### src/rtl/log_seq_ctrl_if.sv
// Request/result bundle for the sequential natural-log controller.
// Master issues start/inp1 and observes busy/done and the result fields.
interface log_seq_ctrl_if;
  logic        start;
  logic [15:0] inp1;
  logic        busy;
  logic        done;
  logic        err;
  logic [15:0] log_e;
  logic [15:0] log_e_deci;

  modport master (output start, inp1, input busy, done, err, log_e, log_e_deci);
  modport slave  (input start, inp1, output busy, done, err, log_e, log_e_deci);
endinterface

### src/rtl/log_seq_ctrl.sv
// ln(x) via range reduction + atanh series on one shared divider and multiplier.
// Latency FRAC+4+N_TERMS*(FRAC+2) cycles from the start cycle (1 for x=0); start ignored while busy.
module log_seq_ctrl #(
  parameter int FRAC    = 24,
  parameter int N_TERMS = 6,
  parameter int LN2_Q   = 11629080
) (
  input  logic           clk,
  input  logic           rst_n,
  log_seq_ctrl_if.slave  io
);

  localparam int RW = FRAC + 5;
  localparam int CW = $clog2(FRAC + 1);
  localparam int KW = $clog2(N_TERMS + 1);
  localparam int AW = FRAC + 3;
  localparam logic [RW-1:0] ONE_Q = RW'(1) << FRAC;

  typedef enum logic [3:0] {
    S_IDLE, S_NORM, S_DIV_T, S_SQ, S_TERM, S_DIV, S_ACC, S_CONV, S_DONE
  } state_t;

  state_t          state_q, state_d;
  logic [15:0]     x_q, x_d;
  logic [3:0]      e_q, e_d;
  logic [RW-1:0]   rem_q, rem_d;
  logic [RW-1:0]   dvs_q, dvs_d;
  logic [FRAC-1:0] quo_q, quo_d;
  logic [CW-1:0]   cnt_q, cnt_d;
  logic [FRAC-1:0] t_q, t_d;
  logic [FRAC-1:0] t2_q, t2_d;
  logic [FRAC-1:0] p_q, p_d;
  logic [KW-1:0]   k_q, k_d;
  logic [AW-1:0]   acc_q, acc_d;
  logic            err_q, err_d;
  logic [15:0]     log_e_q, log_e_d;
  logic [15:0]     deci_q, deci_d;

  logic [3:0]        lead_e;
  logic [FRAC:0]     m_val;
  logic              div_ge;
  logic [RW-1:0]     rem_nx;
  logic [FRAC-1:0]   quo_nx;
  logic [FRAC-1:0]   mul_a, mul_b;
  logic [2*FRAC-1:0] prod;
  logic [RW-1:0]     r_val;
  logic              mul_lo_unused;

  always_comb begin
    lead_e = '0;
    for (int i = 0; i < 16; i++) begin
      if (x_q[i]) lead_e = 4'(i);
    end
  end

  // Mantissa in [1,2): shifting left by FRAC first keeps the reduction exact.
  assign m_val = (FRAC+1)'({x_q, {FRAC{1'b0}}} >> lead_e);

  // Restoring divider step: one quotient bit per cycle.
  assign div_ge = {rem_q, 1'b0} >= {1'b0, dvs_q};
  assign rem_nx = div_ge ? RW'({rem_q, 1'b0} - {1'b0, dvs_q}) : RW'({rem_q, 1'b0});
  assign quo_nx = {quo_q[FRAC-2:0], div_ge};

  assign r_val = RW'(e_q) * RW'(LN2_Q) + RW'({acc_q, 1'b0});

  always_comb begin
    mul_a = p_q;
    mul_b = t2_q;
    case (state_q)
      S_SQ: begin
        mul_a = t_q;
        mul_b = t_q;
      end
      S_CONV: begin
        mul_a = r_val[FRAC-1:0];
        mul_b = FRAC'(10000);
      end
      default: ;
    endcase
  end

  assign prod          = {{FRAC{1'b0}}, mul_a} * {{FRAC{1'b0}}, mul_b};
  assign mul_lo_unused = ^prod[FRAC-1:0];

  always_comb begin
    state_d = state_q;
    x_d     = x_q;
    e_d     = e_q;
    rem_d   = rem_q;
    dvs_d   = dvs_q;
    quo_d   = quo_q;
    cnt_d   = cnt_q;
    t_d     = t_q;
    t2_d    = t2_q;
    p_d     = p_q;
    k_d     = k_q;
    acc_d   = acc_q;
    err_d   = err_q;
    log_e_d = log_e_q;
    deci_d  = deci_q;
    case (state_q)
      S_IDLE: begin
        if (io.start) begin
          err_d = 1'b0;
          if (io.inp1 == 16'd0) begin
            err_d   = 1'b1;
            log_e_d = '0;
            deci_d  = '0;
            state_d = S_DONE;
          end else begin
            x_d     = io.inp1;
            state_d = S_NORM;
          end
        end
      end
      S_NORM: begin
        e_d     = lead_e;
        rem_d   = RW'(m_val) - ONE_Q;
        dvs_d   = RW'(m_val) + ONE_Q;
        quo_d   = '0;
        cnt_d   = '0;
        state_d = S_DIV_T;
      end
      S_DIV_T: begin
        rem_d = rem_nx;
        quo_d = quo_nx;
        cnt_d = cnt_q + 1'b1;
        if (cnt_q == CW'(FRAC - 1)) begin
          t_d     = quo_nx;
          state_d = S_SQ;
        end
      end
      S_SQ: begin
        t2_d    = prod[2*FRAC-1:FRAC];
        p_d     = t_q;
        k_d     = '0;
        acc_d   = '0;
        state_d = S_TERM;
      end
      S_TERM: begin
        rem_d   = RW'(p_q);
        dvs_d   = RW'({k_q, 1'b1}) << FRAC;
        quo_d   = '0;
        cnt_d   = '0;
        state_d = S_DIV;
      end
      S_DIV: begin
        rem_d = rem_nx;
        quo_d = quo_nx;
        cnt_d = cnt_q + 1'b1;
        if (cnt_q == CW'(FRAC - 1)) state_d = S_ACC;
      end
      S_ACC: begin
        acc_d   = acc_q + AW'(quo_q);
        p_d     = prod[2*FRAC-1:FRAC];
        k_d     = k_q + 1'b1;
        state_d = (k_q == KW'(N_TERMS - 1)) ? S_CONV : S_TERM;
      end
      S_CONV: begin
        log_e_d = 16'(r_val >> FRAC);
        deci_d  = 16'(prod >> FRAC);
        state_d = S_DONE;
      end
      S_DONE:  state_d = S_IDLE;
      default: state_d = S_IDLE;
    endcase
  end

  always_ff @(posedge clk or negedge rst_n) begin
    if (!rst_n) begin
      state_q <= S_IDLE;
      x_q     <= '0;
      e_q     <= '0;
      rem_q   <= '0;
      dvs_q   <= '0;
      quo_q   <= '0;
      cnt_q   <= '0;
      t_q     <= '0;
      t2_q    <= '0;
      p_q     <= '0;
      k_q     <= '0;
      acc_q   <= '0;
      err_q   <= 1'b0;
      log_e_q <= '0;
      deci_q  <= '0;
    end else begin
      state_q <= state_d;
      x_q     <= x_d;
      e_q     <= e_d;
      rem_q   <= rem_d;
      dvs_q   <= dvs_d;
      quo_q   <= quo_d;
      cnt_q   <= cnt_d;
      t_q     <= t_d;
      t2_q    <= t2_d;
      p_q     <= p_d;
      k_q     <= k_d;
      acc_q   <= acc_d;
      err_q   <= err_d;
      log_e_q <= log_e_d;
      deci_q  <= deci_d;
    end
  end

  assign io.busy       = (state_q != S_IDLE);
  assign io.done       = (state_q == S_DONE);
  assign io.err        = err_q;
  assign io.log_e      = log_e_q;
  assign io.log_e_deci = deci_q;

endmodule

### src/flat_wrapper.sv
// flat-port wrapper written by rule: the top's interface ports become plain ports
module log_seq_ctrl_flat 
#(
  parameter int FRAC    = 24,
  parameter int N_TERMS = 6,
  parameter int LN2_Q   = 11629080
)
  (clk, rst_n, io_start, io_inp1, io_busy, io_done, io_err, io_log_e, io_log_e_deci);
  log_seq_ctrl_if io_i ();
  input  logic clk;
  input  logic rst_n;
  input wire logic [$bits(io_i.start)-1:0] io_start;
  input wire logic [$bits(io_i.inp1)-1:0] io_inp1;
  output wire logic [$bits(io_i.busy)-1:0] io_busy;
  output wire logic [$bits(io_i.done)-1:0] io_done;
  output wire logic [$bits(io_i.err)-1:0] io_err;
  output wire logic [$bits(io_i.log_e)-1:0] io_log_e;
  output wire logic [$bits(io_i.log_e_deci)-1:0] io_log_e_deci;
  assign io_i.start = io_start;
  assign io_i.inp1 = io_inp1;
  assign io_busy = io_i.busy;
  assign io_done = io_i.done;
  assign io_err = io_i.err;
  assign io_log_e = io_i.log_e;
  assign io_log_e_deci = io_i.log_e_deci;
  log_seq_ctrl #(.FRAC(FRAC), .N_TERMS(N_TERMS), .LN2_Q(LN2_Q)) u_core (.clk(clk), .rst_n(rst_n), .io(io_i));
endmodule
### config.mk
export PLATFORM = asap7
export DESIGN_NAME = log_seq_ctrl_flat
export DESIGN_NICKNAME = d
export VERILOG_FILES = /design/src/rtl/log_seq_ctrl_if.sv /design/src/rtl/log_seq_ctrl.sv /design/src/flat_wrapper.sv
export SDC_FILE = /design/constraint.sdc
export NUM_CORES = 2
export LEC_CHECK = 0
export BUFFER_PORTS_ARGS = -buffer_cell BUFx2_ASAP7_75t_R
export CAP_MARGIN = 20
export CORE_UTILIZATION = 35
export CORNER = BC
export CTS_BUF_LIST = BUFx2_ASAP7_75t_R BUFx4_ASAP7_75t_R BUFx8_ASAP7_75t_R
export DETAILED_ROUTE_END_ITERATION = 10
export PLACE_DENSITY = 0.6
export SLEW_MARGIN = 0
export SYNTH_ARGS = -nofsm -noshare
export SYNTH_HDL_FRONTEND = slang
export SYNTH_SLANG_ARGS = --single-unit
export TNS_END_PERCENT = 1
### constraint.sdc
# times in ps, capacitances in fF
create_clock -name clk -period 2910 [get_ports clk]
set_input_delay 145.5 -clock clk [delete_from_list [all_inputs] [get_ports clk]]
set_output_delay 145.5 -clock clk [all_outputs]
set_load 2 [all_outputs]
==> qor_table.md <==
| Metric | This run | Unit |
|:---|:---|:---|
| Sum of negative setup slack | 0 | ps |
| Worst hold margin | 39.5 | ps |
| Worst-skew pair later-pin latency | 67 | ps |
| Starting Density | 35.2 | % |
| Highest attainable clock frequency | 866 | MHz |
| Area added between synthesis and finish | 3.30 | % |
| CTS clk-pin slew, worst paths | 13 | ps |
| CP Class | reg2reg | - |
| Count of nets after finishing | 4743 | - |
| Async SR Flop Fraction | 100 | % |
| Remaining global-route overflow | 0 | - |
| Post-synthesis instance area | 489 | µm² |
| DRC violations left | 0 | - |
| Post-detailed-routing wire length | 11400 | µm |
| Last weighted congestion value of the routability-driven placer | 0.584 | - |
| Wire length of the first global-routing pass | 17700 | µm |
| Sort of element at the start of the critical path | flop | - |
| Most numerous cell on the critical path | FAx1_ASAP7_75t_R | - |
| Area of the placeable core | 0.00139 | mm² |
| Most used flip-flop cell after synthesis | DFFASRHQNx1_ASAP7_75t_R | - |
| Row count | 138 | - |
| Kind of cell with the highest combined delay on the critical path | adder cells | - |
| Worst Path Required | 2961 | ps |
| Largest net degree at the start of global routing | 114 | - |
| Final critical-path required period | 1155 | ps |
| Inserted Clock Buffers | 28 | - |
| Detailed-route via count | 34300 | - |
| Maximum net fanout on the critical path | 24 | - |
| Post-Synthesis Cells | 4152 | - |
| Clock Path Buffers | 3 | - |
| Unique cell type count in the Yosys netlist | 53 | - |
| Share of the cycle needed by the critical path after routing | 39.7 | % |
| Floorplan die height | 39.4 | µm |
| Relative slew slack | 26.5 | % |
| Most frequent cells after synthesis | INVx1_ASAP7_75t_R (852), AND2x2_ASAP7_75t_R (493), FAx1_ASAP7_75t_R (472) | - |
| Tightest Pin Transition | 235 | ps |
| Total routing usage reported by global routing | 8.74 | % |
| Final HPWL from detailed placement | 8610 | µm |
| Top cells by area, synth | FAx1_ASAP7_75t_R (20%), DFFASRHQNx1_ASAP7_75t_R (17%), AND2x2_ASAP7_75t_R (8.8%) | - |
| 1st-pass router iterations | 7 | - |
| Post-CTS setup-driven buffer insertion count | 0 | - |
| Port Buf Inserts | 40 | - |
| Final Setup Violations | 0 | - |
| Count of antenna-violating nets left after detailed routing | 0 | - |
| Antenna diodes | 0 | - |
| Worst-path cell with the longest stage delay | DFFASRHQNx1_ASAP7_75t_R | - |
| Flops & latches, synth | 223 | - |
| Number of warnings printed during yosys synthesis | 1 | - |
| CTS tree | built | - |
| Capturing element type of the critical path | flop | - |
| Most instantiated library cell after synthesis | INVx1_ASAP7_75t_R | - |
| Setup repair after global routing missed its margin | false | - |
| Sequential-to-total area share from yosys stat | 17.3 | % |
| Library cell occupying the most area in the post-synthesis netlist | FAx1_ASAP7_75t_R | - |
| I/O pin total | 54 | - |
| Clock Sinks | 223 | - |
| Run status | completed | - |
| Max-slew violation count | 0 | - |
| Critical path arrival | 1206 | ps |
| Post-Syn Area per Cell | 0.118 | µm² |
| Hold bufs inserted after CTS | 0 | - |
| Filler Cell Count | 6735 | - |
| Mean number of vias per cell | 7.43 | - |
| Hold Path Class | reg2reg | - |
| Slowest stage delay, CP | 94 | ps |
| Vias in the first global route | 31700 | - |
| Root Buffer | BUFx8_ASAP7_75t_R | - |
| Ratio of cells with drive above 1 in the final layout | 32.1 | % |
| Maximum capacitance violations | 0 | - |
| H-tree levels | 1 | - |
| Resize count post-CTS | 0 | - |
| Final count of hold timing violations | 0 | - |
| Buffering stage count on the worst path with inverters included | 7 | - |
| Maximum clock skew at final layout | 5.57 | ps |
| Per-cell routed wire length | 2.47 | µm |
| Chip Width | 39.4 | µm |
| DIE AREA | 0.00155 | mm² |
| Top-area cell type share of the netlist area | 19.7 | % |
| Initial detailed-routing violation count | 882 | - |
[final cells by class]
class                   count  area (µm²)  area share (%)
clock buffers              44        6.88            1.36
clock inverters             5       0.335          0.0664
inverters                 853        37.3            7.39
multi-input cells        2825         349            69.0
flip-flops and latches    223        84.5            16.7
well taps                 346        10.1            2.00
tie cells                 236        10.3            2.04
repair buffers             85        7.01            1.39
[layer usage]
metal / global-route usage (%) / routed length (µm)
M2: 21.7 / 4350
M3: 18.5 / 5840
M4: 1.47 / 1130
M5: 0.597 / 99
M6: 0 / 0
M7: 0 / 0
[metrics by stage]
step | std cells | util (%) | area, µm² | setup slack (ps)
after detailed placement | 4568 | 35.8 | 498 | 1767
after global placement | 4567 | 35.8 | 498 | 1764
after global routing | 4617 | 36.3 | 505 | 1712
after floorplan | 4386 | - | 499 | 1856
final | 4617 | 36.3 | 505 | 1755
after CTS | 4617 | 36.3 | 505 | 1762
[registers in the layout (all words and copies together) (netlist names), 14 cells and up]
register	flops
u_core.acc_q	27
u_core.dvs_q	19
u_core.io.log_e_deci	14
u_core.p_q	24
u_core.quo_q	24
u_core.rem_q	29
u_core.t2_q	24
u_core.t_q	24
u_core.x_q	16
[cells in the final DEF (no fill, tap or decap), types with 6 or more instances in the layout]
cell,n
XOR2x2_ASAP7_75t_R,102
OA21x2_ASAP7_75t_R,169
OR3x1_ASAP7_75t_R,79
NAND2x1_ASAP7_75t_R,356
AO21x1_ASAP7_75t_R,198
AO221x1_ASAP7_75t_R,16
BUFx8_ASAP7_75t_R,36
AOI22x1_ASAP7_75t_R,7
AOI21x1_ASAP7_75t_R,61
MAJx2_ASAP7_75t_R,95
DFFASRHQNx1_ASAP7_75t_R,223
AND2x2_ASAP7_75t_R,493
NOR2x1_ASAP7_75t_R,87
TIEHIx1_ASAP7_75t_R,223
AO22x1_ASAP7_75t_R,16
OA222x2_ASAP7_75t_R,15
OR2x2_ASAP7_75t_R,78
AND3x1_ASAP7_75t_R,88
BUFx2_ASAP7_75t_R,47
INVx1_ASAP7_75t_R,852
OA22x2_ASAP7_75t_R,19
XNOR2x2_ASAP7_75t_R,191
AO32x1_ASAP7_75t_R,18
AOI211x1_ASAP7_75t_R,6
OAI21x1_ASAP7_75t_R,53
AND4x1_ASAP7_75t_R,19
OAI22x1_ASAP7_75t_R,67
OR5x1_ASAP7_75t_R,8
OA31x2_ASAP7_75t_R,6
OA211x2_ASAP7_75t_R,52
TIELOx1_ASAP7_75t_R,13
FAx1_ASAP7_75t_R,472
BUFx3_ASAP7_75t_R,43
OR4x1_ASAP7_75t_R,20
[cells by family after synthesis]
kind of cell,share of synthesized area (%)
other cells,0.0179
xor+xnor,9.75
fa+ha+maj,22.3
compound gates,16.7
simple gates,22.6
buf+inv,11.4
flops,17.3
[path summary, 6_finish.rpt]
path                                    startpoint                  to  slack (ps)  cells past startpoint
min in group asynchronous                    rst_n     u_core.t2_q[23]          85                      1
max in group asynchronous                    rst_n       u_core.t_q[0]        2690                      2
worst max register to register       u_core.e_q[1]     u_core.t2_q[22]        1755                     40
worst min register to register  u_core.io.log_e[0]  u_core.io.log_e[0]          40                      1
worst max-delay path                 u_core.e_q[1]     u_core.t2_q[22]        1755                     40
worst min-delay path            u_core.io.log_e[0]  u_core.io.log_e[0]          40                      1
Power is left out: the tool's default activity adds up to more than one toggle a clock period on the data nets, which glitch-free logic cannot reach.
